==> config.mk <==
export PLATFORM = ihp-sg13g2
export DESIGN_NAME = tpmem_frame_ctrl
export DESIGN_NICKNAME = d
export VERILOG_FILES = /design/src/rtl/tpmem_frame_ctrl.sv
export SDC_FILE = /design/constraint.sdc
export NUM_CORES = 1
export LEC_CHECK = 0
export BUFFER_PORTS_ARGS = -buffer_cell sg13g2_buf_2
export CAP_MARGIN = 5
export CORE_ASPECT_RATIO = 2
export CORE_MARGIN = 20
export CORE_UTILIZATION = 54
export CTS_CLUSTER_SIZE = 6
export DETAILED_ROUTE_END_ITERATION = 16
export GPL_TIMING_DRIVEN = 0
export MAX_ROUTING_LAYER = Metal4
export PLACE_DENSITY = 0.85
export SYNTH_ARGS = -nofsm -noshare
export SYNTH_HDL_FRONTEND = slang
export SYNTH_SLANG_ARGS = --single-unit
==> constraint.sdc <==
create_clock -name i_clk -period 1.83 [get_ports i_clk]
set_clock_uncertainty 0.1 [all_clocks]
set_input_delay 0.0915 -clock i_clk [delete_from_list [all_inputs] [get_ports i_clk]]
set_output_delay 0.0915 -clock i_clk [all_outputs]
set_load 0.03 [all_outputs]
==> src/rtl/tpmem_frame_ctrl.sv <==
// Frame sequencer in front of the stage-2 transpose memory: loads 16-row frames,
// stalls upstream during the 16-cycle column read-out and watches the column strobe.
module tpmem_frame_ctrl #(
  parameter int BW       = 12,
  parameter int FRAMES_W = 8
) (
  input  logic                i_clk,
  input  logic                i_Reset,
  input  logic                i_flush,
  input  logic [16*BW-1:0]    i_data,
  input  logic                i_valid,
  output logic                o_ready,
  output logic [16*BW-1:0]    o_tp_data,
  output logic                o_tp_en,
  output logic                o_tp_rstn,
  input  logic                i_tp_en,
  output logic [3:0]          o_col_idx,
  output logic                o_frame_done,
  output logic [FRAMES_W-1:0] o_frame_cnt,
  output logic                o_err
);

  typedef enum logic [1:0] {
    LOAD  = 2'd0,
    DRAIN = 2'd1,
    FLUSH = 2'd2
  } state_t;

  state_t              r_state;
  state_t              w_state_nxt;
  logic [3:0]          r_row_cnt;
  logic [3:0]          r_drain_cnt;
  logic [3:0]          r_col_cnt;
  logic                r_flush_cnt;
  logic                r_pending;
  logic                r_frame_done;
  logic                r_err;
  logic [FRAMES_W-1:0] r_frame_cnt;
  logic [16*BW-1:0]    r_tp_data;
  logic                r_tp_en;

  logic                w_accept;
  logic                w_last_row;
  logic                w_mon;
  logic                w_col_last;
  logic                w_err_evt;

  assign o_ready    = ~i_Reset & (r_state == LOAD);
  assign w_accept   = i_valid & o_ready & ~i_flush;
  assign w_last_row = w_accept & (r_row_cnt == 4'd15);
  assign o_tp_rstn  = ~i_Reset & (r_state != FLUSH);

  // The strobe is meaningless while the memory is held in reset, so the monitor ignores it.
  assign w_mon      = (r_state != FLUSH);
  assign w_col_last = w_mon & i_tp_en & (r_col_cnt == 4'd15);
  assign w_err_evt  = (w_mon & i_tp_en & ~r_pending)
                    | (w_mon & ~i_tp_en & (r_col_cnt != 4'd0))
                    | (i_flush & (r_state == DRAIN));

  assign o_tp_data    = r_tp_data;
  assign o_tp_en      = r_tp_en;
  assign o_col_idx    = r_col_cnt;
  assign o_frame_done = r_frame_done;
  assign o_frame_cnt  = r_frame_cnt;
  assign o_err        = r_err;

  always_comb begin
    w_state_nxt = r_state;
    if (i_flush) begin
      w_state_nxt = FLUSH;
    end else begin
      case (r_state)
        LOAD:    if (w_last_row) w_state_nxt = DRAIN;
        DRAIN:   if (r_drain_cnt == 4'd15) w_state_nxt = LOAD;
        FLUSH:   if (r_flush_cnt) w_state_nxt = LOAD;
        default: w_state_nxt = LOAD;
      endcase
    end
  end

  always_ff @(posedge i_clk) begin
    if (i_Reset) begin
      r_state     <= LOAD;
      r_row_cnt   <= 4'd0;
      r_drain_cnt <= 4'd0;
      r_flush_cnt <= 1'b0;
    end else begin
      r_state <= w_state_nxt;
      if (i_flush) begin
        r_row_cnt   <= 4'd0;
        r_drain_cnt <= 4'd0;
        r_flush_cnt <= 1'b0;
      end else begin
        case (r_state)
          LOAD: begin
            if (w_accept) r_row_cnt <= r_row_cnt + 4'd1;
            r_drain_cnt <= 4'd0;
          end
          DRAIN:   r_drain_cnt <= r_drain_cnt + 4'd1;
          FLUSH:   r_flush_cnt <= 1'b1;
          default: r_row_cnt <= 4'd0;
        endcase
      end
    end
  end

  // Write enable is the registered accept; it is already low in FLUSH because o_ready is.
  always_ff @(posedge i_clk) begin
    if (i_Reset) begin
      r_tp_data <= '0;
      r_tp_en   <= 1'b0;
    end else begin
      r_tp_en <= w_accept;
      if (w_accept) r_tp_data <= i_data;
    end
  end

  always_ff @(posedge i_clk) begin
    if (i_Reset) begin
      r_col_cnt    <= 4'd0;
      r_pending    <= 1'b0;
      r_frame_done <= 1'b0;
      r_frame_cnt  <= '0;
      r_err        <= 1'b0;
    end else begin
      r_frame_done <= w_col_last;
      if (w_col_last) r_frame_cnt <= r_frame_cnt + FRAMES_W'(1);
      if (w_err_evt) r_err <= 1'b1;
      if (i_flush || !w_mon) begin
        r_col_cnt <= 4'd0;
        r_pending <= 1'b0;
      end else begin
        if (i_tp_en) r_col_cnt <= r_col_cnt + 4'd1;
        if (w_col_last) r_pending <= 1'b0;
        else if (w_last_row) r_pending <= 1'b1;
      end
    end
  end

endmodule

==> metrics.md, run 1 <==
| Metric | Value |
|---|---|
| Status | `complete, no violations` |
| Max Transition Viols Final | `0` |
| YS warnings | `1` |
| Final period utilization | `0.966` |
| Via count | `between 10000 and 15000` |
| Final hold slack | `0.148 ns` |
| Die area | `50200 µm²` |
| Metal4 usage | `0.0289` |
| Slew HR | `0.888` |
| Clk slew on worst S/H paths | `0.03 ns` |
| GR peak layer | `Metal2` |
| #FFs+latches synth | `219` |
| Buf/Inv on CP | `8` |
| Most common cell after layout, fill and taps aside | `buf_2` |
| Die width | `169 µm` |
| Setup Viol. Count Final | `0` |
| Worst setup SP type | `input pin` |
| Commonest non-fill, non-tap cells in the layout | `411 x buf_2, 372 x nand2_1, 219 x dfrbpq_1, 219 x tiehi, 199 x dlygate4sd3_1` |
| Overall Power | `roughly 13 mW` |
| Wire per inst | `between 30 and 40 µm` |
| Initial drt markers | `1171` |
| Post-detail-place hpwl | `41000 µm` |
| Worst EP required | `1.86 ns` |
| Sequential Area | `between 10000 and 15000 µm²` |
| Crit path top cell by count | `buf_2` |
| Worst Tran Pin Value | `0.280 ns` |
| RSZ-0062 raised after global routing | `no` |
| Pins over their fanout limit | `0` |
| Initial antenna violation count | `0` |
| Post-synthesis sequential area ratio | `0.599` |
| Boundary Pins | `roughly 400` |
| CTS max path bufs | `3` |
| PnR worst setup slack | `0.0624 ns` |
| Pwr Density | `452 nW/µm²` |
| DRT Pass-1 Iters | `5` |
| Slowest cell on crit path | `dlygate4sd3_1` |
| Post-Place Setup Slack | `-0.309 ns` |
| Clk sinks | `219` |
| TritonCTS clock tree | `done` |
| Critical Path Sink Type | `flop` |
| Final hold viol count | `0` |
| Global-route wire length before repair | `around 100000 µm` |
| Metal2 usage | `0.459` |
| GP Congestion | `0.803` |
| Ant. Diodes | `0` |
| CP arrival | `1.80 ns` |
| Mapped Area | `17900 µm²` |
| Syn_area_per_cell | `approximately 18 µm²` |
| Post-CTS Setup Bufs | `0` |
| PortBufs | `roughly 400` |
| VDD IR-drop max | `13.1 mV` |
| Yosys cell types | `33` |
| Std cell rows | `67` |
| R2R Setup Slk | `0.08 ns` |
| Largest net degree at the start of global routing | `9` |
| Fillers | `787` |
| Post-layout util | `0.889` |
| Largest stage delay, worst path | `0.37 ns` |
| Clock latency on the worst-skew pair | `0.30 ns` |
| Layout Nets | `2127` |
| Residual DRC count | `0` |
| GRT Metal3 Usage | `0.265` |
| Total CTS buffers | `46` |
| Final worst path period need | `1.77 ns` |
| Top Family by Delay on Critical Path | `buffers and inverters` |
| Synth-to-layout area growth | `61.7%` |
| Achievable Freq | `0.566 GHz` |
| Share of cells above drive strength 1 | `0.286` |
| CP cell instances | `dlygate4sd3_1, buf_2, nor2_2, nand3_1, buf_4, inv_8, buf_16, buf_2, buf_8, buf_1, nand2_1, a21oi_1` |
| Starting density of the core | `0.550` |
| Leakage | `564 nW` |
| Max cap viols | `0` |
| Core area | `~33000 µm²` |
| Hold Crit Class | `input pin to flop` |
| Die Y | `around 300 µm` |
| Worst Setup Path Type | `input pin to flop` |
| Global Route Usage Sum | `0.252` |
| Final WL | `69700 µm` |
| Critical Path Fanout Max | `8` |
| H-Tree Depth | `3` |
| Total global routing overflow | `0` |
| Root buffer cell | `buf_8` |
| ANT nets after route | `0` |
| Multi-input logic area | `5810 µm²` |
| Vias in the first global route | `between 10000 and 15000` |
| Avg Vias per Cell | `between 6 and 7` |
| Num tapcells | `0` |
| Synth Instances | `992` |
[power breakdown]
part,internal [mW],total [mW],switching (mW)
sequential,6.64,6.69,0.0534
combinational,0.531,1.12,0.583
clock,3.56,5.28,1.72
[flip-flops by register name, indices dropped and copies added (netlist names), 2 cells and up]
register and count:
r_drain_cnt 4, o_tp_data 192, o_frame_cnt 8, r_state 2
r_row_cnt 4, o_col_idx 4
[synthesized netlist by cell type]
| master | number | share of area |
|---|---|---|
| nand2_1 | 372 | 0.15 |
| dfrbpq_1 | 219 | 0.60 |
| a21oi_1 | 181 | 0.092 |
| buf_1 | 25 | 0.010 |
| nor2_1 | 24 | 0.0097 |
| a21oi_2 | 23 | 0.019 |
| buf_4 | 23 | 0.019 |
| nand2_2 | 20 | 0.012 |
| buf_8 | 13 | 0.017 |
| o21ai_1 | 12 | 0.0061 |
| buf_16 | 10 | 0.025 |
| nand2b_1 | 7 | 0.0035 |
| and2_1 | 6 | 0.0030 |
| inv_1 | 6 | 0.0018 |
| nand3_1 | 6 | 0.0030 |
| xor2_1 | 6 | 0.0049 |
| buf_2 | 5 | 0.0025 |
| nand4_1 | 5 | 0.0030 |
| nor3_1 | 5 | 0.0025 |
| a22oi_1 | 3 | 0.0018 |
| nor2b_1 | 3 | 0.0015 |
| or3_1 | 3 | 0.0021 |
| and4_1 | 2 | 0.0016 |
| mux2_1 | 2 | 0.0020 |
| nor4_1 | 2 | 0.0012 |
| xnor2_1 | 2 | 0.0016 |
| a21o_1 | 1 | 0.00071 |
| a221oi_1 | 1 | 0.00081 |
| inv_8 | 1 | 0.0010 |
| nor2_2 | 1 | 0.00061 |
| or2_1 | 1 | 0.00051 |
| or4_1 | 1 | 0.00081 |
| tiehi | 1 | 0.00041 |
[area by class of cell]
class	count	area share
sequential	219	0.370
timing repair buffer	672	0.256
multi-input combinational	689	0.201
clock buffer	50	0.0708
tie	219	0.0548
buffer	76	0.0456
inverter	7	0.00175
[layer usage]
layer	routed length [µm]	vias to the layer above
Metal5	0	-
Metal3	30100	941
Metal2	32800	5813
Metal4	6790	0
Metal1	-	5088
[path summary, 6_finish.rpt]
check                                     from        endpoint  cells after the start
worst max-delay path                   i_flush   o_tp_data[73]                     12
worst min-delay path                   i_Reset  o_tp_data[130]                      4
worst max register to register      r_state[1]   o_tp_data[73]                     11
worst min register to register  o_tp_data[150]  o_tp_data[150]                      2
[through the flow]
| stage | TNS, ns | instance area, µm² | cells |
|---|---|---|---|
| 2_1_floorplan | 0 | 19500 | 1210 |
| 3_3_place_gp | 0 | 23200 | 1613 |
| 3_5_place_dp | -15.68 | 23700 | 1683 |
| 4_1_cts | 0 | 29000 | 1932 |
| 5_1_grt | 0 | 29000 | 1932 |
| 6_report | 0 | 29000 | 1932 |
[kinds of logic (layout without fill, tap and decap cells)]
logic type,after synthesis,after routing,synth area share
flops,219,219,0.599
simple gates,458,458,0.196
compound gates,221,221,0.120
mux,2,2,0.00203
buf+inv,83,805,0.0765
xor+xnor,8,8,0.00648
other cells,1,219,0.000405
[tightest hold or removal path, stage by stage]
cell and delay [ns]:
buf_4 0.07, buf_1 0.10, buf_1 0.17, a21oi_1 0.06
[what timing repair did]
| action | CTS | global route |
|---|---|---|
| cloned | 0 | 0 |
| setup endpoints to repair | 65 | 22 |
| endpoints found under the hold margin | 199 | 0 |
| hold buffers | 199 | 0 |
| gates resized for setup | 2 | 3 |
No activity file was read; power rests on OpenSTA's default activity.
==> inputs of run 2 (changes only) <==
--- a/config.mk
+++ b/config.mk
@@ -15,6 +15,8 @@
 export GPL_TIMING_DRIVEN = 0
 export MAX_ROUTING_LAYER = Metal4
 export PLACE_DENSITY = 0.85
+export SETUP_SLACK_MARGIN = 0.15
+export SLEW_MARGIN = 0
 export SYNTH_ARGS = -nofsm -noshare
 export SYNTH_HDL_FRONTEND = slang
 export SYNTH_SLANG_ARGS = --single-unit
==> run 2 against run 1 <==
Against the previous run:
- clock-buffer cell count unchanged
- non-clock buffer count decreased by 1
- fmax increased by 6.8%
- total power fell by 0.17%
- sequential cell count is the same
- sequential share of layout area about the same
- core utilization about the same
- largest cell class unchanged
==> metrics.md, run 2 (synthesis gave the netlist of run 1 again) <==
| Metric | Value |
|---|---|
| Clock latency on the worst-skew pair | `0.30 ns (about the same)` |
| CP arrival | `1.71 ns (was 1.80 ns)` |
| Achievable Freq | `0.604 GHz (was 0.566 GHz)` |
| Worst Tran Pin Value | `0.296 ns (was 0.280 ns)` |
| Max cap viols | `0 (unchanged)` |
| Final hold slack | `0.170 ns (was 0.148 ns)` |
| Status | `complete, no violations (unchanged)` |
| Buf/Inv on CP | `8 (unchanged)` |
| Share of cells above drive strength 1 | `0.291 (was 0.286)` |
| Total CTS buffers | `46 (unchanged)` |
| Crit path from | `i_flush (unchanged)` |
| Core area | `32600 µm² (unchanged)` |
| Worst r2r src | `r_state[1] (unchanged)` |
| Die area | `50200 µm² (unchanged)` |
| Final WL | `69800 µm (was 69700 µm)` |
| CTS max path bufs | `3 (unchanged)` |
| Post-CTS Setup Bufs | `0 (unchanged)` |
| Residual DRC count | `0 (unchanged)` |
| Leakage | `560 nW (was 564 nW)` |
| Std cell rows | `67 (unchanged)` |
| Ant. Diodes | `0 (unchanged)` |
| Clk slew on worst S/H paths | `0.03 ns (about the same)` |
| Slew HR | `0.882 (was 0.888)` |
| Layout Nets | `2126 (was 2127)` |
| Post-layout util | `0.890 (was 0.889)` |
| TritonCTS clock tree | `done (unchanged)` |
| Total global routing overflow | `0 (unchanged)` |
| Crit path top cell by count | `buf_4 (was buf_2)` |
| Setup Viol. Count Final | `0 (unchanged)` |
| Global Route Usage Sum | `0.253 (was 0.252)` |
| Die width | `169 µm (unchanged)` |
| Worst Setup Path Type | `input pin to flop (unchanged)` |
| Final worst path period need | `1.66 ns (was 1.77 ns)` |
| Root buffer cell | `buf_8 (unchanged)` |
| Pins over their fanout limit | `0 (unchanged)` |
| Critical Path Fanout Max | `8 (unchanged)` |
| H-Tree Depth | `3 (unchanged)` |
| Wire per inst | `36.2 µm (was 36.1 µm)` |
| Slowest cell on crit path | `dlygate4sd3_1 (unchanged)` |
| Initial drt markers | `1083 (was 1171)` |
| Boundary Pins | `406 (unchanged)` |
| Die Y | `298 µm (unchanged)` |
| CP cell instances | `dlygate4sd3_1, buf_2, nor2_2, nand3_1, buf_4, inv_8, buf_16, buf_4, buf_8, buf_1, nand2_1, a21oi_1 (was dlygate4sd3_1, buf_2, nor2_2, nand3_1, buf_4, inv_8, buf_16, buf_2, buf_8, buf_1, nand2_1, a21oi_1)` |
| Avg Vias per Cell | `6.10 (was 6.13)` |
| Global-route wire length before repair | `100000 µm (was 99700 µm)` |
| RSZ-0062 raised after global routing | `yes (was no)` |
| Hold Startpoint | `i_Reset (unchanged)` |
| Commonest non-fill, non-tap cells in the layout | `418 x buf_2, 372 x nand2_1, 219 x dfrbpq_1, 219 x tiehi, 198 x dlygate4sd3_1 (was 411 x buf_2, 372 x nand2_1, 219 x dfrbpq_1, 219 x tiehi, 199 x dlygate4sd3_1)` |
| Max Transition Viols Final | `0 (unchanged)` |
| Clk sinks | `219 (unchanged)` |
| DRT Pass-1 Iters | `5 (unchanged)` |
| Num tapcells | `0 (unchanged)` |
| Final period utilization | `0.905 (was 0.966)` |
| Max reg flops | `192 (unchanged)` |
| Critical Path Sink Type | `flop (unchanged)` |
| PortBufs | `403 (unchanged)` |
| Largest stage delay, worst path | `0.38 ns (was 0.37 ns)` |
| Top Family by Delay on Critical Path | `buffers and inverters (unchanged)` |
| Starting density of the core | `0.550 (unchanged)` |
| ANT nets after route | `0 (unchanged)` |
| Synth-to-layout area growth | `61.8% (was 61.7%)` |
| Post-detail-place hpwl | `41000 µm (unchanged)` |
| VDD IR-drop max | `9.50 mV (was 13.1 mV)` |
| Final hold viol count | `0 (unchanged)` |
| Vias in the first global route | `11700 (about the same)` |
| GP Congestion | `0.803 (unchanged)` |
| Pwr Density | `451 nW/µm² (was 452 nW/µm²)` |
| Largest net degree at the start of global routing | `9 (unchanged)` |
| Most common cell after layout, fill and taps aside | `buf_2 (unchanged)` |
| Via count | `11800 (about the same)` |
| Hold Crit Class | `input pin to flop (unchanged)` |
| Worst setup SP type | `input pin (unchanged)` |
| Initial antenna violation count | `0 (unchanged)` |
| Worst EP required | `1.89 ns (was 1.86 ns)` |
-- run 2: cell count changes in the layout (fill, tap and decap cells not counted) --
cell | before | now
buf_1 | 91 | 83
dlygate4sd3_1 | 199 | 198
buf_8 | 23 | 24
buf_2 | 411 | 418
-- run 2: layout make-up --
cell class	count	area, µm²
Multi-Input combinational cell	689	5810
Sequential cell	219	10700
Fill cell	800	3590
Inverter	7	50.8
Timing Repair Buffer	671	7440
Clock buffer	50	2050
Buffer	76	1320
Tie cell	219	1590
-- run 2: timing repair --
action                                  in CTS  in global routing
resized for setup                            5                 10
cloned                                       0                  0
endpoints found under the setup margin     136                 96
endpoints found under the hold margin      199                  0
hold buffers                               198                  0
pin swaps                                    0                  0
-- run 2: worst min-delay path: cells and delay by family --
family	cells	cell delay, ns
compound gates	1	0.05
buf+inv	3	0.36
-- run 2: path summary, 6_finish.rpt --
check / endpoint / slack (ns) / cells after the start
worst max-delay path: o_tp_data[98] / 0.17 / 12
worst min-delay path: o_tp_data[120] / 0.17 / 4
worst max register to register: o_tp_data[57] / 0.20 / 10
worst min register to register: o_tp_data[42] / 0.20 / 2
-- run 2: per-stage QoR --
stage | setup TNS (ns) | instances | setup WS [ns] | cell area (µm²) | total power [mW]
finish | 0 | 1931 | 0.175 | 29000 | 13.1
global route | 0 | 1931 | 0.126 | 29000 | 13.3
CTS | 0 | 1931 | 0.150 | 29000 | 12.9
detailed placement | -15.68 | 1683 | -0.309 | 23700 | 7.47
global placement | 0 | 1613 | 0.652 | 23200 | 7.42
floorplan | 0 | 1210 | 0.620 | 19500 | 7.12
-- run 2: power by group --
| group | total (mW) | internal [mW] | switching, mW |
|---|---|---|---|
| logic | 1.12 | 0.533 | 0.584 |
| clock network | 5.26 | 3.56 | 1.70 |
| registers | 6.69 | 6.64 | 0.0521 |
-- run 2: routing by layer --
metal	GRT usage	part of all wire	wire length, µm	vias up
Metal4	0.0328	0.11	7450	0
Metal3	0.263	0.43	30100	933
Metal2	0.461	0.46	32300	5759
Metal1	-	-	-	5090
Metal5	-	0	0	-
